**config.mk**
```make
export PLATFORM = ihp-sg13g2
export DESIGN_NAME = event_readout_flat
export DESIGN_NICKNAME = d
export VERILOG_FILES = /design/src/rtl/event_readout_if.sv /design/src/rtl/event_readout.sv /design/src/flat_wrapper.sv
export SDC_FILE = /design/constraint.sdc
export NUM_CORES = 1
export LEC_CHECK = 0
export BUFFER_PORTS_ARGS = -buffer_cell sg13g2_buf_2
export CAP_MARGIN = 10
export CORE_ASPECT_RATIO = 0.6
export CORE_MARGIN = 18
export CORE_UTILIZATION = 50
export DETAILED_ROUTE_END_ITERATION = 16
export PLACE_DENSITY = 0.84
export SETUP_SLACK_MARGIN = 0.3
export SKIP_LAST_GASP = 1
export SLEW_MARGIN = 25
export SYNTH_ARGS = -nofsm -noshare
export SYNTH_HDL_FRONTEND = slang
export SYNTH_SLANG_ARGS = --single-unit
```
**constraint.sdc**
```tcl
create_clock -name clk -period 2.2 [get_ports clk]
set_input_delay 0.22 -clock clk [delete_from_list [all_inputs] [get_ports clk]]
set_output_delay 0.22 -clock clk [all_outputs]
set_load 0.02 [all_outputs]
```
**src/rtl/event_readout_if.sv**
```systemverilog
// Byte stream from the event readout engine to the host-side transmitter.
// A byte moves when out_valid && out_ready on a rising clock edge.
interface event_readout_if;
  logic [7:0] out_data;
  logic       out_valid;
  logic       out_ready;

  modport master (output out_data, output out_valid, input out_ready);
  modport slave  (input out_data, input out_valid, output out_ready);
endinterface

```
**src/rtl/event_readout.sv**
```systemverilog
// Streams a completed event out of the circular sample RAM: one channel at a time,
// starting pre_offset samples before the trigger address, one byte per RAM read.
module event_readout #(
  parameter int RAM_WIDTH   = 10,
  parameter int NCHAN       = 4,
  parameter int RAM_LATENCY = 2
) (
  input  logic                   clk,
  input  logic                   reset,
  input  logic                   start,
  input  logic                   data_ready,
  input  logic [RAM_WIDTH-1:0]   trig_wraddr,
  input  logic [RAM_WIDTH-1:0]   pre_offset,
  input  logic [RAM_WIDTH:0]     nsamples,
  input  logic [NCHAN-1:0]       chan_mask,
  output logic                   rden,
  output logic [RAM_WIDTH-1:0]   rdaddress,
  input  logic [NCHAN*8-1:0]     ram_q,
  event_readout_if.master        out_if,
  output logic                   busy,
  output logic                   done
);

  localparam int CW = (NCHAN > 1) ? $clog2(NCHAN) : 1;
  localparam int LW = (RAM_LATENCY > 1) ? $clog2(RAM_LATENCY) : 1;
  localparam logic [RAM_WIDTH:0]   MAX_NS  = {1'b1, {RAM_WIDTH{1'b0}}};
  localparam logic [RAM_WIDTH:0]   CNT_ONE = {{RAM_WIDTH{1'b0}}, 1'b1};
  localparam logic [RAM_WIDTH-1:0] ADR_ONE = {{(RAM_WIDTH-1){1'b0}}, 1'b1};
  localparam logic [LW-1:0]        LAT_ONE = {{(LW-1){1'b0}}, 1'b1};
  localparam logic [LW-1:0]        LAT_END = LW'(RAM_LATENCY - 1);
  localparam logic [CW:0]          CH_ONE  = {{CW{1'b0}}, 1'b1};

  typedef enum logic [2:0] {
    S_IDLE  = 3'd0,
    S_ARM   = 3'd1,
    S_ISSUE = 3'd2,
    S_WAIT  = 3'd3,
    S_SEND  = 3'd4,
    S_DONE  = 3'd5
  } state_t;

  state_t               state_r, state_s;
  logic [RAM_WIDTH-1:0] trig_r, trig_s, pre_r, pre_s;
  logic [RAM_WIDTH-1:0] base_r, base_s, addr_r, addr_s;
  logic [RAM_WIDTH:0]   nsamp_r, nsamp_s, cnt_r, cnt_s, cnt_inc_s;
  logic [NCHAN-1:0]     mask_r, mask_s;
  logic [CW-1:0]        chan_r, chan_s;
  logic [LW-1:0]        lat_r, lat_s;
  logic                 rden_r, rden_s, busy_r, busy_s, done_r, done_s;
  logic [RAM_WIDTH-1:0] rdaddr_r, rdaddr_s;
  logic [7:0]           data_r, data_s;
  logic                 valid_r, valid_s;
  logic [CW:0]          pick_s;

  // {found, index} of the lowest set mask bit at or above 'from'.
  function automatic logic [CW:0] find_chan(input logic [NCHAN-1:0] m, input logic [CW:0] from);
    logic [CW:0] r;
    r = '0;
    for (int i = NCHAN - 1; i >= 0; i--) begin
      r = (m[i] && ((CW+1)'(i) >= from)) ? {1'b1, CW'(i)} : r;
    end
    return r;
  endfunction

  // Next-state and next-output logic for the readout sequencer.
  always_comb begin
    state_s   = state_r;
    trig_s    = trig_r;
    pre_s     = pre_r;
    nsamp_s   = nsamp_r;
    mask_s    = mask_r;
    base_s    = base_r;
    addr_s    = addr_r;
    cnt_s     = cnt_r;
    chan_s    = chan_r;
    lat_s     = lat_r;
    data_s    = data_r;
    valid_s   = valid_r;
    pick_s    = '0;
    cnt_inc_s = cnt_r + CNT_ONE;
    case (state_r)
      S_IDLE: begin
        if (start) begin
          trig_s  = trig_wraddr;
          pre_s   = pre_offset;
          nsamp_s = (nsamples > MAX_NS) ? MAX_NS : nsamples;
          mask_s  = chan_mask;
          state_s = S_ARM;
        end else begin
          state_s = S_IDLE;
        end
      end
      S_ARM: begin
        pick_s = find_chan(mask_r, '0);
        if (!data_ready) begin
          state_s = S_ARM;
        end else if ((nsamp_r == '0) || !pick_s[CW]) begin
          state_s = S_DONE;
        end else begin
          chan_s  = pick_s[CW-1:0];
          base_s  = trig_r - pre_r;
          addr_s  = trig_r - pre_r;
          cnt_s   = '0;
          state_s = S_ISSUE;
        end
      end
      S_ISSUE: begin
        lat_s   = '0;
        state_s = S_WAIT;
      end
      S_WAIT: begin
        if (lat_r == LAT_END) begin
          data_s  = ram_q[{chan_r, 3'b000} +: 8];
          valid_s = 1'b1;
          state_s = S_SEND;
        end else begin
          lat_s   = lat_r + LAT_ONE;
        end
      end
      S_SEND: begin
        pick_s = find_chan(mask_r, {1'b0, chan_r} + CH_ONE);
        if (!out_if.out_ready) begin
          state_s = S_SEND;
        end else if (cnt_inc_s < nsamp_r) begin
          valid_s = 1'b0;
          cnt_s   = cnt_inc_s;
          addr_s  = addr_r + ADR_ONE;
          state_s = S_ISSUE;
        end else if (pick_s[CW]) begin
          // Next channel restarts at the same base address.
          valid_s = 1'b0;
          chan_s  = pick_s[CW-1:0];
          cnt_s   = '0;
          addr_s  = base_r;
          state_s = S_ISSUE;
        end else begin
          valid_s = 1'b0;
          state_s = S_DONE;
        end
      end
      S_DONE: begin
        state_s = S_IDLE;
      end
      default: begin
        state_s = S_IDLE;
      end
    endcase
    rden_s   = (state_s == S_ISSUE);
    rdaddr_s = rden_s ? addr_s : rdaddr_r;
    busy_s   = (state_s != S_IDLE);
    done_s   = (state_s == S_DONE);
  end

  // State and registered outputs; reset abandons any event in flight.
  always_ff @(posedge clk) begin
    if (reset) begin
      state_r  <= S_IDLE;
      trig_r   <= '0;
      pre_r    <= '0;
      nsamp_r  <= '0;
      mask_r   <= '0;
      base_r   <= '0;
      addr_r   <= '0;
      cnt_r    <= '0;
      chan_r   <= '0;
      lat_r    <= '0;
      data_r   <= 8'h00;
      valid_r  <= 1'b0;
      rden_r   <= 1'b0;
      rdaddr_r <= '0;
      busy_r   <= 1'b0;
      done_r   <= 1'b0;
    end else begin
      state_r  <= state_s;
      trig_r   <= trig_s;
      pre_r    <= pre_s;
      nsamp_r  <= nsamp_s;
      mask_r   <= mask_s;
      base_r   <= base_s;
      addr_r   <= addr_s;
      cnt_r    <= cnt_s;
      chan_r   <= chan_s;
      lat_r    <= lat_s;
      data_r   <= data_s;
      valid_r  <= valid_s;
      rden_r   <= rden_s;
      rdaddr_r <= rdaddr_s;
      busy_r   <= busy_s;
      done_r   <= done_s;
    end
  end

  assign rden             = rden_r;
  assign rdaddress        = rdaddr_r;
  assign out_if.out_data  = data_r;
  assign out_if.out_valid = valid_r;
  assign busy             = busy_r;
  assign done             = done_r;

endmodule

```
**src/flat_wrapper.sv**
```systemverilog
// flat-port wrapper written by rule: the top's interface ports become plain ports
module event_readout_flat 
#(
  parameter int RAM_WIDTH   = 10,
  parameter int NCHAN       = 4,
  parameter int RAM_LATENCY = 2
)
  (clk, reset, start, data_ready, trig_wraddr, pre_offset, nsamples, chan_mask, rden, rdaddress, ram_q, busy, done, out_if_out_data, out_if_out_valid, out_if_out_ready);
  event_readout_if out_if_i ();
  input  logic clk;
  input  logic reset;
  input  logic start;
  input  logic data_ready;
  input  logic [RAM_WIDTH-1:0] trig_wraddr;
  input  logic [RAM_WIDTH-1:0] pre_offset;
  input  logic [RAM_WIDTH:0] nsamples;
  input  logic [NCHAN-1:0] chan_mask;
  output logic rden;
  output logic [RAM_WIDTH-1:0] rdaddress;
  input  logic [NCHAN*8-1:0] ram_q;
  output logic busy;
  output logic done;
  output wire logic [$bits(out_if_i.out_data)-1:0] out_if_out_data;
  output wire logic [$bits(out_if_i.out_valid)-1:0] out_if_out_valid;
  input wire logic [$bits(out_if_i.out_ready)-1:0] out_if_out_ready;
  assign out_if_out_data = out_if_i.out_data;
  assign out_if_out_valid = out_if_i.out_valid;
  assign out_if_i.out_ready = out_if_out_ready;
  event_readout #(.RAM_WIDTH(RAM_WIDTH), .NCHAN(NCHAN), .RAM_LATENCY(RAM_LATENCY)) u_core (.clk(clk), .reset(reset), .start(start), .data_ready(data_ready), .trig_wraddr(trig_wraddr), .pre_offset(pre_offset), .nsamples(nsamples), .chan_mask(chan_mask), .rden(rden), .rdaddress(rdaddress), .ram_q(ram_q), .out_if(out_if_i), .busy(busy), .done(done));
endmodule
```
**ihp-sg13g2_excerpts/config.mk**
```make
# Excerpt of ihp-sg13g2/config.mk
# The design's config.mk overrides what is set with ?=.
export DONT_USE_CELLS += \
sg13g2_lgcp_1 \
sg13g2_sighold \
sg13g2_slgcp_1 \
sg13g2_dfrbp_2
export MIN_ROUTING_LAYER    ?= Metal2
export MAX_ROUTING_LAYER    ?= Metal5
```
**ihp-sg13g2_excerpts/tech.lef**
```lef
# Excerpt of ihp-sg13g2/lef/sg13g2_tech.lef
LAYER Metal1
  TYPE ROUTING ;
  DIRECTION HORIZONTAL ;
  PITCH 0.42 ;
  WIDTH 0.16 ;
END Metal1
LAYER Metal2
  TYPE ROUTING ;
  DIRECTION VERTICAL ;
  PITCH 0.48 ;
  WIDTH 0.20 ;
END Metal2
LAYER Metal3
  TYPE ROUTING ;
  DIRECTION HORIZONTAL ;
  PITCH 0.42 ;
  WIDTH 0.20 ;
END Metal3
LAYER Metal4
  TYPE ROUTING ;
  DIRECTION VERTICAL ;
  PITCH 0.48 ;
  WIDTH 0.20 ;
END Metal4
LAYER Metal5
  TYPE ROUTING ;
  DIRECTION HORIZONTAL ;
  PITCH 0.42 ;
  WIDTH 0.20 ;
END Metal5
# Excerpt of ihp-sg13g2/lef/sg13g2_stdcell.lef
SITE CoreSite
  CLASS CORE ;
  SIZE 0.48 BY 3.78 ;
END CoreSite
```
**ihp-sg13g2_excerpts/setRC.tcl**
```tcl
# Excerpt of ihp-sg13g2/setRC.tcl
# Resistance in kohm and capacitance in pF, per um of wire. Final timing uses extracted values instead.
set_layer_rc -layer Metal2 -resistance 2.53519E-03 -capacitance 1.69121E-04
set_layer_rc -layer Metal3 -resistance 1.54329E-03 -capacitance 1.82832E-04
set_layer_rc -layer Metal4 -resistance 6.31424E-04 -capacitance 1.66454E-04
set_layer_rc -layer Metal5 -resistance 6.84051E-04 -capacitance 8.57431E-05
set_wire_rc -signal -resistance 2.07259E-03 -capacitance 1.73072E-04
set_wire_rc -clock -resistance 2.48603E-03 -capacitance 1.44812E-04
```
**ihp-sg13g2_excerpts/cells.lib**
```liberty
/* Excerpt of the cell library that the flow read, with its values unchanged. It holds, for a
   selection of cell families, the type with the most instances after synthesis of the first run.
   Some cells of the worst setup path after synthesis of the first run are included. Delay tables
   are given for some arcs of that path, cut to the rows and columns near its slews and loads. Other
   cells, attributes and tables are omitted. */
/* ihp-sg13g2/lib/sg13g2_stdcell_typ_1p20V_25C.lib */
library (sg13g2_stdcell_typ_1p20V_25C) {
  delay_model : table_lookup;
  capacitive_load_unit (1,pf);
  leakage_power_unit : "1pW";
  time_unit : "1ns";
  voltage_unit : "1V";
  input_threshold_pct_fall : 50;
  input_threshold_pct_rise : 50;
  nom_temperature : 25;
  nom_voltage : 1.2;
  output_threshold_pct_fall : 50;
  output_threshold_pct_rise : 50;
  slew_lower_threshold_pct_fall : 20;
  slew_lower_threshold_pct_rise : 20;
  slew_upper_threshold_pct_fall : 80;
  slew_upper_threshold_pct_rise : 80;
  operating_conditions (sg13g2_stdcell_typ_1p20V_25C) {
    process : 1;
    temperature : 25;
    voltage : 1.2;
  }
  lu_table_template (TIMING_DELAY_7x7ds1) {
    variable_1 : input_net_transition;
    variable_2 : total_output_net_capacitance;
  }
  cell (sg13g2_a21oi_1) {
    area : 9.072;
    cell_leakage_power : 114.477;
    pin (Y) {
      direction : "output";
      function : "!((A1*A2)+B1)";
    }
    pin (A1) {
      direction : "input";
      capacitance : 0.00301392;
    }
    pin (A2) {
      direction : "input";
      capacitance : 0.00304949;
    }
    pin (B1) {
      direction : "input";
      capacitance : 0.00287829;
    }
  }
  cell (sg13g2_a21oi_2) {
    area : 14.5152;
    pin (Y) {
      direction : "output";
      function : "!((A1*A2)+B1)";
      timing () {
        related_pin : "A2";
        timing_sense : negative_unate;
        timing_type : combinational;
        cell_rise (TIMING_DELAY_7x7ds1) {
          index_1 ("0.0186, 0.0966");
          index_2 ("0.001, 0.0468, 0.078");
          values ( \
            "0.0509954, 0.185723, 0.276053", \
            "0.0785486, 0.218856, 0.309313" \
          );
        }
      }
    }
    pin (A1) {
      direction : "input";
      capacitance : 0.00581304;
    }
    pin (A2) {
      direction : "input";
      capacitance : 0.00608028;
    }
    pin (B1) {
      direction : "input";
      capacitance : 0.00564011;
    }
  }
  cell (sg13g2_and2_2) {
    area : 10.8864;
    pin (X) {
      direction : "output";
      function : "(A*B)";
      timing () {
        related_pin : "B";
        timing_sense : positive_unate;
        timing_type : combinational;
        cell_rise (TIMING_DELAY_7x7ds1) {
          index_1 ("0.0186, 0.0966");
          index_2 ("0.001, 0.0468");
          values ( \
            "0.0863817, 0.164218", \
            "0.119986, 0.198528" \
          );
        }
      }
    }
    pin (A) {
      direction : "input";
      capacitance : 0.00253864;
    }
    pin (B) {
      direction : "input";
      capacitance : 0.00255322;
    }
  }
  cell (sg13g2_buf_4) {
    area : 14.5152;
    pin (X) {
      direction : "output";
      function : "A";
      timing () {
        related_pin : "A";
        timing_sense : positive_unate;
        timing_type : combinational;
        cell_fall (TIMING_DELAY_7x7ds1) {
          index_1 ("0.0186, 0.0966, 0.174");
          index_2 ("0.001, 0.0936");
          values ( \
            "0.0624446, 0.126646", \
            "0.0998451, 0.165055", \
            "0.124525, 0.191821" \
          );
        }
      }
    }
    pin (A) {
      direction : "input";
      capacitance : 0.00370215;
    }
  }
  cell (sg13g2_dfrbpq_1) {
    area : 48.9888;
    cell_leakage_power : 510.516;
    pin (Q) {
      direction : "output";
      function : "IQ";
      timing () {
        related_pin : "CLK";
        timing_sense : non_unate;
        timing_type : rising_edge;
        cell_rise (TIMING_DELAY_7x7ds1) {
          index_1 ("0.0186, 0.0966");
          index_2 ("0.001, 0.0234");
          values ( \
            "0.156312, 0.221556", \
            "0.193883, 0.259702" \
          );
        }
      }
    }
    pin (CLK) {
      direction : "input";
      capacitance : 0.00276968;
    }
    pin (D) {
      direction : "input";
      capacitance : 0.00141962;
    }
    pin (RESET_B) {
      direction : "input";
      capacitance : 0.00508666;
    }
    ff (IQ,IQN) {
      clear : "RESET_B'";
      clocked_on : "CLK";
      next_state : "D";
    }
  }
  cell (sg13g2_nand2_1) {
    area : 7.2576;
    cell_leakage_power : 81.2456;
    pin (Y) {
      direction : "output";
      function : "!(A*B)";
    }
    pin (A) {
      direction : "input";
      capacitance : 0.00288593;
    }
    pin (B) {
      direction : "input";
      capacitance : 0.00297812;
    }
  }
  cell (sg13g2_nor2_1) {
    area : 7.2576;
    cell_leakage_power : 82.9235;
    pin (Y) {
      direction : "output";
      function : "!(A+B)";
    }
    pin (A) {
      direction : "input";
      capacitance : 0.00304068;
    }
    pin (B) {
      direction : "input";
      capacitance : 0.00291906;
    }
  }
  cell (sg13g2_o21ai_1) {
    area : 9.072;
    pin (Y) {
      direction : "output";
      function : "!((A1+A2)*B1)";
      timing () {
        related_pin : "A2";
        timing_sense : negative_unate;
        timing_type : combinational;
        cell_fall (TIMING_DELAY_7x7ds1) {
          index_1 ("0.0186, 0.0966");
          index_2 ("0.001, 0.0234");
          values ( \
            "0.0393224, 0.133673", \
            "0.0625656, 0.168741" \
          );
        }
      }
    }
    pin (A1) {
      direction : "input";
      capacitance : 0.00337155;
    }
    pin (A2) {
      direction : "input";
      capacitance : 0.0033406;
    }
    pin (B1) {
      direction : "input";
      capacitance : 0.00320963;
    }
  }
}
```
Word level (Yosys, flattened, before mapping)
Cells that the tools add are included.
W data, S select, Z words.
{"block": "word_totals", "ff_bits": 94, "inputBits": 72, "out_inout_bits": 22, "wordCells": 100}
{"block": "classes", "n_addsub": 5, "magnitude_cmp": 6, "eq_ne": 13, "shifts": 1, "n_mux": 40, "n_bitwise": 1, "n_reduce_logical": 18}
{"operator": "$mux W11", "n": 6}
{"operator": "$mux W10", "n": 5}
{"operator": "$mux W3", "n": 14}
{"operator": "$shiftx A32 B6 Y8", "n": 1}
{"operator": "$pmux W11 S2", "n": 1}
{"operator": "$pmux W10 S2", "n": 1}
{"operator": "$pmux W3 S5", "n": 1}
{"operator": "$add A11 B1 Y11 const B", "n": 1}
{"operator": "$gt A11 B11 Y1 const B", "n": 1}
{"operator": "$logic_not A11 Y1", "n": 1}
{"operator": "$lt A11 B11 Y1", "n": 1}
{"operator": "$add A10 B1 Y10 const B", "n": 1}
{"operator": "$mux W2", "n": 5}
{"operator": "$sub A10 B10 Y10", "n": 1}
{"operator": "$eq A3 B2 Y1 const B", "n": 3}
{"operator": "$ne A2 B2 Y1 const B", "n": 4}
{"operator": "$eq A3 B3 Y1 const B", "n": 2}
{"operator": "$ge A1 B3 Y1 const A", "n": 2}
{"operator": "$ge A2 B3 Y1 const A", "n": 2}
{"operator": "$reduce_and A3 Y1", "n": 2}
{"operator": "$reduce_and A6 Y1", "n": 1}
{"operator": "$reduce_bool A2 Y1", "n": 3}
{"operator": "$reduce_and A5 Y1", "n": 1}
{"operator": "$logic_and A1 B1 Y1", "n": 4}
{"operator": "14 further kinds", "n": 20}

Logic depth before layout (Yosys ltp)
Gate-level depths: netlist of the first run.
{"block": "logic_depth", "ltp_word": 12, "depth_mapped": 15, "depth_no_buf": 10}

Least setup slack after synthesis of the first run
OpenSTA, ideal clock, no wires.
{"block": "synth_timing", "kind": "flip-flop to flip-flop", "startpoint": "reg u_core.cnt_r[6]", "endpoint": "reg u_core.rdaddr_r[6], in the netlist u_core.rdaddress[6]", "setup_time_ps": 122, "t_arrival_ps": 1659, "required_ps": 2078, "setup_slack_ps": 419, "stages_incl_launch_ff": 16, "path_buffers": 5, "period_less_slack_ps": 1781, "path_cell_list": "dfrbpq_1 buf_8 and4_1 buf_2 and3_1 buf_8 and2_2 a22oi_1 a221oi_1 a21oi_1 buf_4 and2_2 a21oi_2 buf_8 o21ai_1 a21oi_2"}
{"block": "synth_via", "elab_chain_len": 6, "word_cells_on_any_way": 9, "classes_between": "add/sub: 1; order compare: 1; eq/ne: 1; mux: 6"}
{"element": "start, declared", "line": "event_readout.sv:45", "rtl": "logic [RAM_WIDTH:0] nsamp_r, nsamp_s, cnt_r, cnt_s, cnt_inc_s;"}
{"element": "start signal, assigned", "line": "event_readout.sv:181", "rtl": "cnt_r <= cnt_s;"}
{"element": "$add A11 B1 Y11 (*)", "line": "event_readout.sv:80", "rtl": "cnt_inc_s = cnt_r + CNT_ONE;"}
{"element": "$lt A11 B11 Y1 (*)", "line": "event_readout.sv:124", "rtl": "end else if (cnt_inc_s < nsamp_r) begin"}
{"element": "$mux W3", "line": "event_readout.sv:124"}
{"element": "$mux W3", "line": "event_readout.sv:122", "rtl": "if (!out_if.out_ready) begin"}
{"element": "$pmux W3 S5", "line": "event_readout.sv:81", "rtl": "case (state_r)"}
{"element": "$eq A3 B2 Y1", "line": "event_readout.sv:148", "rtl": "rden_s = (state_s == S_ISSUE);"}
{"element": "end signal, assigned", "line": "event_readout.sv:187", "rtl": "rdaddr_r <= rdaddr_s;"}
{"element": "end, declared", "line": "event_readout.sv:50", "rtl": "logic [RAM_WIDTH-1:0] rdaddr_r, rdaddr_s;"}
Every way passes the cells marked *; elsewhere a longest branch is shown, timed or not.
A chain may end at the register's enable or synchronous reset.

Worst setup path in the final report of the first run
{"block": "layout_timing", "startpoint": "reg u_core.cnt_r[3]", "endpoint": "reg u_core.cnt_r[6]"}
{"block": "layout_via", "elab_chain_len": 5, "word_cells_on_any_way": 7, "classes_between": "add/sub: 1; order compare: 1; eq/ne: 1; mux: 3; reduce/logical: 1"}
{"element": "$add A11 B1 Y11 (*)", "line": "event_readout.sv:80"}
{"element": "$lt A11 B11 Y1", "line": "event_readout.sv:124"}
{"element": "$mux W11", "line": "event_readout.sv:124"}
{"element": "$mux W11", "line": "event_readout.sv:122"}
{"element": "$pmux W11 S2", "line": "event_readout.sv:81"}
Every way passes the cells marked *; elsewhere a longest branch is shown, timed or not. The select of a mux whose other input is x is not followed.

Use of the excerpt's cells after synthesis of the first run
{"cell_type": "nand2_1", "n": 116, "total_area_um2": 841.9}
{"cell_type": "a21oi_1", "n": 106, "total_area_um2": 961.6}
{"cell_type": "dfrbpq_1", "n": 94, "total_area_um2": 4604.9}
{"cell_type": "nor2_1", "n": 51, "total_area_um2": 370.1}
{"cell_type": "o21ai_1", "n": 45, "total_area_um2": 408.2}
{"cell_type": "a21oi_2", "n": 4, "total_area_um2": 58.1}
{"cell_type": "buf_4", "n": 3, "total_area_um2": 43.5}
{"cell_type": "and2_2", "n": 2, "total_area_um2": 21.8}
{"cell_type": "other types (25)", "n": 278, "total_area_um2": 3243.8}
{"cell_type": "all cells", "n": 699, "total_area_um2": 10554.0}

Slew, load and delay along the worst setup path after synthesis of the first run
OpenSTA, ideal clock, no wires.
{"block": "synth_launch", "kind": "flip-flop to flip-flop", "launch_clock_arrival_ns": 0.0000}
{"cell_type": "dfrbpq_1", "pins": "CLK to Q", "edge_in_out": "rise to rise", "input_transition_ns": 0.0000, "fanout": 1, "output_load_pF": 0.0087, "arc_delay_ns": 0.1698}
{"cell_type": "buf_8", "pins": "A to X", "edge_in_out": "rise to rise", "input_transition_ns": 0.0467, "fanout": 9, "output_load_pF": 0.0254, "arc_delay_ns": 0.0791}
{"cell_type": "and4_1", "pins": "C to X", "edge_in_out": "rise to rise", "input_transition_ns": 0.0274, "fanout": 1, "output_load_pF": 0.0027, "arc_delay_ns": 0.1450}
{"cell_type": "buf_2", "pins": "A to X", "edge_in_out": "rise to rise", "input_transition_ns": 0.0376, "fanout": 5, "output_load_pF": 0.0144, "arc_delay_ns": 0.0858}
{"cell_type": "and3_1", "pins": "C to X", "edge_in_out": "rise to rise", "input_transition_ns": 0.0417, "fanout": 1, "output_load_pF": 0.0087, "arc_delay_ns": 0.1376}
{"cell_type": "buf_8", "pins": "A to X", "edge_in_out": "rise to rise", "input_transition_ns": 0.0540, "fanout": 9, "output_load_pF": 0.0284, "arc_delay_ns": 0.0838}
{"cell_type": "and2_2", "pins": "B to X", "edge_in_out": "rise to rise", "input_transition_ns": 0.0291, "fanout": 3, "output_load_pF": 0.0091, "arc_delay_ns": 0.1047}
{"cell_type": "a22oi_1", "pins": "B1 to Y", "edge_in_out": "rise to fall", "input_transition_ns": 0.0408, "fanout": 1, "output_load_pF": 0.0030, "arc_delay_ns": 0.0552}
{"cell_type": "a221oi_1", "pins": "A1 to Y", "edge_in_out": "fall to rise", "input_transition_ns": 0.0500, "fanout": 1, "output_load_pF": 0.0031, "arc_delay_ns": 0.1371}
{"cell_type": "a21oi_1", "pins": "A2 to Y", "edge_in_out": "rise to fall", "input_transition_ns": 0.1091, "fanout": 1, "output_load_pF": 0.0036, "arc_delay_ns": 0.0875}
{"cell_type": "buf_4", "pins": "A to X", "edge_in_out": "fall to fall", "input_transition_ns": 0.0510, "fanout": 8, "output_load_pF": 0.0326, "arc_delay_ns": 0.1000}
{"cell_type": "and2_2", "pins": "A to X", "edge_in_out": "fall to fall", "input_transition_ns": 0.0402, "fanout": 3, "output_load_pF": 0.0118, "arc_delay_ns": 0.0954}
{"cell_type": "a21oi_2", "pins": "A2 to Y", "edge_in_out": "fall to rise", "input_transition_ns": 0.0345, "fanout": 5, "output_load_pF": 0.0280, "arc_delay_ns": 0.1367}
{"cell_type": "buf_8", "pins": "A to X", "edge_in_out": "rise to rise", "input_transition_ns": 0.1442, "fanout": 10, "output_load_pF": 0.0338, "arc_delay_ns": 0.1220}
{"cell_type": "o21ai_1", "pins": "A2 to Y", "edge_in_out": "rise to fall", "input_transition_ns": 0.0358, "fanout": 1, "output_load_pF": 0.0055, "arc_delay_ns": 0.0639}
{"cell_type": "a21oi_2", "pins": "B1 to Y", "edge_in_out": "fall to rise", "input_transition_ns": 0.0600, "fanout": 1, "output_load_pF": 0.0014, "arc_delay_ns": 0.0552}
{"block": "synth_capture", "t_arrival_ns": 1.6590, "required_ns": 2.0780, "setup_slack_ns": 0.4190}

==> impl_metrics.ini, run 1 <==
[run_status]
status = finished with violations
violations = max-fanout violations

[finish]
regArea_um2 = 4620
nNetsFinal = 1001
drive_gt1_frac = 0.171
multi_input_area_um2 = 5240
area_growth_pct = 23.4
nFillCells = 1046
diodes = 0

[setup_path]
crit_chain = and4_1, and3_2, and2_2, a22oi_1, a221oi_1, a21oi_2, buf_8, and2_2, buf_1, a21o_2, o21ai_1, a21oi_1
crit_fanout = 8
crit_path_end_kind = flip-flop
cp_slowest_cell = a21o_2
timing_worst_setup_path_type = flip-flop to flip-flop
crit_top_cell = and2_2
cp.required_ns = 2.37
crit_path_start_kind = flip-flop
worst_path_largest_cell_delay_ns = 0.23
crit_arrival_ns = 2.14

[global_route]
overflow = 0
grt_pass1_vias = 5517
grt_max_degree = 17
grt_antenna_before_repair = 0
grtUsageTotal = 0.0878
grt_pass1_wl_mm = 34.2

[yosys]
ys_types = 33
synth_common_cells = 116 x nand2_1, 106 x a21oi_1, 94 x dfrbpq_1
ys_top_cells_by_area = dfrbpq_1 44%, a21oi_1 9.1%, nand2_1 8.0%, o21ai_1 3.9%, nor2_1 3.5%
yosysTopAreaCell = dfrbpq_1
syn_area_um2 = 10600
yosysSeqAreaShare = 0.436
ys_seq_elements = 94
yosysWarnings = 1
yosysTopAreaCellShare = 0.436
avgSynthCellArea_um2 = 15.1
ys.flop_type = dfrbpq_1
syn_inst = 699
yosysMostFrequentCell = nand2_1

[cts]
clkSinkCount = 94
h-tree-depth = 4
clock_latency_ns = 0.30
clk_pin_slew_ns = 0.03
max-clock-path-buffers = 2
cts_tree = done
clockRootBuffer = buf_8
cts_buffers = 17

[sta]
fmax_mhz = 509
slew_viol_final = 0
fin_setup_tns_ns = 0
drv_fanout = 1
setup_viol = 0
rsz0062_at_grt = true
hold_violations = 0
post-route-period-util = 0.893
skew_ns = 0.00629
fin_crit_ns = 1.96
slew-limit-headroom = 0.841
tightest_slew_ns = 0.398

[drt]
viasPerCell = 5.84
wl_mm = 22.2
drtIter0Drc = 335
routedWlPerCell_um = 23.9
ant_nets = 0
firstDrtPassIters = 5
drc = 0
routed-via-count = 5426

[power]
p_sw_mw = 1.04
p_leak_nw = 544
combPwrFrac = 0.167
clkPwrFrac = 0.323
totalPowerFinal_mw = 4.95
p_per_area_nw_per_um2 = 380
pwr-share-seq = 0.510
p_sw_frac = 0.210
p_int_mw = 3.91
vdd_ir_drop_max_mv = 8.64

[floorplanning]
ios = 94
core-area_um2 = 20500
die-area_um2 = 33200
rows = 29
taps = 0
dieHeight_um = 149
die_w_um = 224
start_util = 0.514

[placement]
gp_congestion = 0.525
hpwl_mm = 17.2
port_buffers = 93

[min_path]
hold_class = input pin to flip-flop

[job]
maxCapViolations = 0
==> sequential cells by signal, indices dropped and copies added (netlist names) <==
signal / flops
u_core.trig_r: 10
u_core.lat_r: 1
u_core.out_if.out_valid: 1
u_core.pre_r: 10
u_core.rden: 1
u_core.out_if.out_data: 8
u_core.done: 1
u_core.mask_r: 4
u_core.state_r: 3
u_core.cnt_r: 11
u_core.busy: 1
u_core.chan_r: 2
u_core.nsamp_r: 11
u_core.base_r: 10
u_core.addr_r: 10
u_core.rdaddress: 10
==> cells by family (layout without fill, tap and decap cells) <==
logic type / after synthesis / count (layout) / share of synthesized area
compound gates: 187 / 187 / 0.174
simple gates: 291 / 291 / 0.235
other cells: 1 / 94 / 0.000688
flops: 94 / 94 / 0.436
buf+inv: 84 / 221 / 0.0746
xor+xnor: 24 / 24 / 0.0330
mux: 18 / 18 / 0.0461
==> final timing paths <==
path         cells past startpoint                        end  slack (ns)                 startpoint
min reg2reg                      2  u_core.out_if.out_data[2]        0.30  u_core.out_if.out_data[2]
min                              3           u_core.mask_r[1]        0.09               chan_mask[1]
max reg2reg                     12            u_core.cnt_r[6]        0.24            u_core.cnt_r[3]
max                             12            u_core.cnt_r[6]        0.24            u_core.cnt_r[3]
==> metal layers <==
layer / global-route usage / vias up / wire length, um
Metal5: 0 / - / 33
Metal4: 0.000955 / 5 / 653
Metal3: 0.158 / 151 / 10900
Metal2: 0.197 / 2428 / 10600
Metal1: - / 2842 / -
==> worst max-delay path: cells and delay by family, from the launching register on <==
family                 cells  cell delay (ns)
AO/OA/AOI/OAI              6             0.79
flip-flops                 1             0.22
buffers and inverters      2             0.18
AND/OR/NAND/NOR            4             0.64
==> cell usage in the layout (no fill, tap or decap), types with 4 or more instances in the layout <==
cell type  netlist  layout
mux4_1           8       8
o21ai_1         45      45
nand4_1          6       6
a221oi_1        14      14
dfrbpq_2         0       6
nand2_1        116     116
xor2_1           7       7
nand2b_1        20      19
buf_16           0      16
mux2_1          10      10
nor4_1           7       7
a21o_1           8       7
a21oi_2          4       9
xnor2_1         17      17
dfrbpq_1        94      88
nor2_2           0       9
a22oi_1         10      10
nand3_1         10      10
nor3_1          12      10
nor2_1          51      42
buf_8           11       8
and3_1           6       4
nor2b_1         20      20
inv_1           21      23
a21oi_1        106     101
nand3b_1        15      15
buf_2            8      99
tiehi            1      94
buf_1           41      74
and2_1          15      14
==> repair_timing <==
| action | CTS | global route |
|---|---|---|
| gates resized for setup | 11 | 35 |
| pin swaps | 12 | 21 |
| hold buffers | 0 | 0 |
| cloned | 0 | 0 |
| setup endpoints to repair | 32 | 38 |
| setup buffers | 11 | 19 |
| endpoints found under the hold margin | 0 | 0 |
==> power by group through the flow <==
stage | logic (mW) | registers (mW) | clock network [mW]
3_5_place_dp | 0.733 | 2.55 | 0
6_report | 0.826 | 2.53 | 1.60
2_1_floorplan | 0.534 | 2.53 | 0
4_1_cts | 0.748 | 2.53 | 1.62
5_1_grt | 0.908 | 2.54 | 1.69
3_3_place_gp | 0.719 | 2.54 | 0
==> metrics by stage <==
stage | cell area [um2] | setup slack, ns | instances | utilization | hold WS (ns)
CTS | 12700 | 0.301 | 910 | 0.620 | 0.0740
detailed placement | 11800 | 0.134 | 880 | 0.577 | 0.290
finish | 13000 | 0.236 | 929 | 0.635 | 0.0900
global placement | 11800 | 0.225 | 880 | 0.577 | 0.287
floorplan | 11200 | 0.419 | 792 | - | 0.277
global route | 13000 | 0.122 | 929 | 0.635 | 0.0647
==> final cells by class <==
cell class / count / share of cell area
Tie cell: 94 / 0.0524
Sequential cell: 94 / 0.354
Timing Repair Buffer: 181 / 0.124
Clock inverter: 2 / 0.000836
Clock buffer: 17 / 0.0575
Multi-Input combinational cell: 520 / 0.402
Inverter: 21 / 0.00877
Note: power is estimated with default switching activity, not from simulation.
==> inputs of run 2 (changes only) <==
Settings changed: MAX_ROUTING_LAYER set to Metal4, RECOVER_POWER set to 50.
==> impl_metrics.ini, run 2 (same netlist as run 1, synthesis figures left out) <==
[sta]
post-route-period-util = 0.890
fin_setup_tns_ns = 0
rsz0062_at_grt = true
fin_crit_ns = 1.96
setup_viol = 0
slew_viol_final = 0
drv_fanout = 1
whs_ns = 0.0908
hold_violations = 0
slew-limit-headroom = 0.840
tightest_slew_ns = 0.400
skew_ns = 0.00858
fmax_mhz = 511

[global_route]
grt_pass1_wl_mm = 34.3
grt_pass1_vias = 5556
grt_max_degree = 17
grtUsageTotal = 0.123
overflow = 0
grt_antenna_before_repair = 0

[floorplanning]
die_w_um = 224
taps = 0
start_util = 0.514
die-area_um2 = 33200
rows = 29
core-area_um2 = 20500
ios = 94
dieHeight_um = 149

[finish]
diodes = 0
layout_common_cells = 116 x nand2_1, 103 x a21oi_1, 100 x buf_1
area_growth_pct = 22.9
multi_input_area_um2 = 5220
nNetsFinal = 1005
nFillCells = 1066
drive_gt1_frac = 0.143
regArea_um2 = 4620
final_common_cell = nand2_1
largest_registers = u_core.cnt_r x11, u_core.nsamp_r x11

[run_status]
violations = max-fanout violations
status = finished with violations

[job]
maxCapViolations = 0

[cts]
cts_tree = done
max-clock-path-buffers = 2
h-tree-depth = 4
clk_pin_slew_ns = 0.03
clock_latency_ns = 0.30
clockRootBuffer = buf_8
clkSinkCount = 94
cts_buffers = 17

[min_path]
hold_class = input pin to flip-flop

[drt]
wl_mm = 22.1
metal2_length_mm = 10.5
wl_metal3_mm = 10.8
drtIter0Drc = 347
ant_nets = 0
routed.top_layer = Metal4
routedWlPerCell_um = 23.7
viasPerCell = 5.81
firstDrtPassIters = 5
routed-via-count = 5418
wl_metal4_um = 758
drc = 0

[power]
p_per_area_nw_per_um2 = 380
p_leak_nw = 542
vdd_ir_drop_max_mv = 8.66

[setup_path]
crit_path_end_kind = flip-flop
timing_worst_setup_path_type = flip-flop to flip-flop
crit_fanout = 8
cp.required_ns = 2.37
reg2reg_setup_slack_ns = 0.24
crit_path_start_kind = flip-flop
crit_arrival_ns = 2.13

[placement]
port_buffers = 93
hpwl_mm = 17.2
gp_congestion = 0.653
## run 2: final timing paths
path | from | end | cells past startpoint
worst max-delay path | u_core.cnt_r[7] | u_core.rdaddress[8] | 12
worst min-delay path | chan_mask[1] | u_core.mask_r[1] | 3
worst max register to register | u_core.cnt_r[7] | u_core.rdaddress[8] | 12
worst min register to register | u_core.out_if.out_data[2] | u_core.out_if.out_data[2] | 2
## run 2: power by group
group	total (mW)	switching, mW	internal, mW
registers	2.53	0.0651	2.46
logic	0.803	0.456	0.346
clock network	1.60	0.507	1.09
## run 2: timing repair
item | in CTS | in global routing
resized for setup | 11 | 30
pin swaps | 12 | 20
hold buffers | 0 | 0
endpoints found under the setup margin | 32 | 37
setup buffers | 11 | 23
## run 2: critical path, cell delays in order (launching register included)
cell and delay (ns):
dfrbpq_2 0.21, and4_2 0.23, and3_2 0.20, and2_2 0.13
a22oi_1 0.05, a221oi_1 0.20, a21oi_2 0.12, buf_8 0.11
and2_2 0.09, a21oi_2 0.18, buf_8 0.14, o21ai_1 0.09
a21oi_2 0.08
## run 2: per-layer routing
metal	vias up	global-route usage
Metal2	2410	0.196
Metal1	2852	-
Metal3	156	0.158
Metal4	0	0.000955
Metal5	-	-
## run 2: final cells by class
type / count / area share
Tie cell: 94 / 0.0526
Inverter: 21 / 0.00881
Clock inverter: 2 / 0.000840
Multi-Input combinational cell: 520 / 0.402
Timing Repair Buffer: 185 / 0.121
Clock buffer: 17 / 0.0578
Sequential cell: 94 / 0.356
## run 2: per-stage QoR
stage          instances   util  setup slack [ns]  instance area (um2)  power, mW
2_1_floorplan        792      -             0.419                11200       3.06
3_3_place_gp         880  0.577             0.225                11800       3.26
3_5_place_dp         880  0.577             0.134                11800       3.28
4_1_cts              910  0.620             0.301                12700       4.90
5_1_grt              933  0.632             0.159                13000       5.11
6_report             933  0.632             0.243                13000       4.93
==> inputs of run 3 (changes only) <==
Settings changed: CORE_UTILIZATION 50 to 58, PLACE_DENSITY 0.84 to 0.94.
==> impl_metrics.ini, run 3 (same netlist as run 1, synthesis figures left out) <==
[drt]
drc = 0
drtIter0Drc = 518
viasPerCell = 6.33
ant_nets = 0
firstDrtPassIters = 5
wl_metal4_mm = 2.10
metal2_length_mm = 12.7
wl_mm = 25.9
routed-via-count = 5944
routedWlPerCell_um = 27.5
wl_metal3_mm = 11.1

[finish]
postLayoutCoreUtil = 0.743
nFillCells = 774
instances_no_fill = 939
final_common_cell = nand2_1
area_growth_pct = 24.8
nNetsFinal = 1011
largest_registers = u_core.cnt_r x11, u_core.nsamp_r x11
drive_gt1_frac = 0.160
diodes = 0
layout_common_cells = 115 x nand2_1, 99 x a21oi_1, 95 x buf_1
fin_area_um2 = 13200

[cts]
clkSinkCount = 94
postCtsHoldBufs = 0
max-clock-path-buffers = 2
cts_tree = done
h-tree-depth = 4
clk_pin_slew_ns = 0.03
cts_buffers = 17
clockRootBuffer = buf_8
clock_latency_ns = 0.30

[sta]
hold_violations = 0
skew_ns = 0.00770
slew_viol_final = 0
postLayoutSetupSlackWorst_ns = 0.151
tightest_slew_ns = 0.413
setup_viol = 0
post-route-period-util = 0.932
fin_crit_ns = 2.05
rsz0062_at_grt = true
drv_fanout = 1
slew-limit-headroom = 0.835
fmax_mhz = 488

[placement]
gp_congestion = 0.643
dp_cells = 882
postPlaceCellArea_um2 = 11900
place_ws_ns = -0.0809
port_buffers = 93
hpwl_mm = 17.7

[setup_path]
crit_arrival_ns = 2.20
r2r_end = u_core.cnt_r[10]
crit_path_end_kind = flip-flop
cp_slowest_cell = and4_2
ff2ff_path_depth = 14
cp.required_ns = 2.35
crit_chain = and4_2, and3_2, and2_2, a22oi_1, a221oi_1, a21oi_2, buf_8, buf_16, nand2b_2, buf_1, buf_2, nor2_1, nor2_1, a221oi_1
worst_path_largest_cell_delay_ns = 0.22
crit_fanout = 8
crit_path_start_kind = flip-flop
timing_worst_setup_path_type = flip-flop to flip-flop
reg2reg_setup_slack_ns = 0.15
timing.rr.start = u_core.cnt_r[1]

[floorplanning]
dieHeight_um = 140
die_w_um = 210
core-area_um2 = 17700
start_util = 0.595
ios = 94
taps = 0
rows = 27
die-area_um2 = 29500

[global_route]
grt_pass1_wl_mm = 37.3
grt_pass1_vias = 5733
overflow = 0
grtUsageTotal = 0.151
grt_max_degree = 17
grt_antenna_before_repair = 0

[power]
p_leak_nw = 372
p_per_area_nw_per_um2 = 386
vdd_ir_drop_max_mv = 6.15

[min_path]
hold_class = input pin to flip-flop
min-delay-start = pre_offset[7]
hold_path_depth = 3
hold_end = u_core.pre_r[7]

[run_status]
status = finished with violations
violations = max-fanout violations

[job]
maxCapViolations = 0
==> run 3: changes by cell type in the layout (fill, tap and decap cells not counted), moves of 2 or more <==
cell	change
a21oi_2	+4
and4_1	-2
nor2_2	-2
buf_2	+7
nor2_1	+2
and4_2	+2
buf_1	-5
buf_16	+3
a21oi_1	-4
==> run 3: timing repair <==
action,in CTS,in global routing
pin swaps,13,27
resized for setup,21,36
endpoints found under the setup margin,30,37
setup buffers,21,17
==> run 3: cell type report <==
class | instances | area (um2) | area share
tie cells | 94 | 682 | 0.0518
multi-input cells | 520 | 5250 | 0.398
inverters | 21 | 116 | 0.00881
repair buffers | 191 | 1750 | 0.133
clock inverters | 2 | 10.9 | 0.000826
flip-flops and latches | 94 | 4620 | 0.351
clock buffers | 17 | 749 | 0.0569
==> run 3: metrics by stage <==
stage	total power, mW	hold slack, ns	TNS, ns
after floorplan	3.06	0.277	0
after global placement	3.27	0.286	0
after detailed placement	3.30	0.292	-0.284
after CTS	4.95	0.0662	0
after global routing	5.24	0.0736	0
final	5.09	0.0907	0
==> run 3: power breakdown <==
group | switching (mW) | internal, mW
sequential | 0.0650 | 2.46
clock | 0.524 | 1.09
combinational | 0.519 | 0.429
==> run 3: worst max-delay path: cells and delay by family, from the launching register on <==
| family | cells | cell delay (ns) |
|---|---|---|
| buf+inv | 4 | 0.34 |
| compound gates | 4 | 0.56 |
| simple gates | 6 | 0.78 |
| flops | 1 | 0.21 |
==> run 3: how the worst max path moves through the flow <==
stage | start | cells past startpoint | slack [ns] | endpoint
global route | u_core.cnt_r[1] | 14 | 0.07 | u_core.cnt_r[10]
global placement | u_core.cnt_r[2] | 13 | 0.21 | u_core.rdaddress[3]
detailed placement | u_core.cnt_r[3] | 13 | -0.08 | u_core.addr_r[7]
CTS | u_core.cnt_r[2] | 14 | 0.28 | u_core.rdaddress[0]
floorplan | u_core.cnt_r[6] | 15 | 0.42 | u_core.rdaddress[6]
finish | u_core.cnt_r[1] | 14 | 0.15 | u_core.cnt_r[10]
==> run 3: routing by layer <==
metal | part of all wire | vias to the layer above | global-route usage
Metal5 | 0 | - | -
Metal4 | 0.081 | 0 | 0.00401
Metal3 | 0.43 | 380 | 0.171
Metal2 | 0.49 | 2702 | 0.271
Metal1 | - | 2862 | -
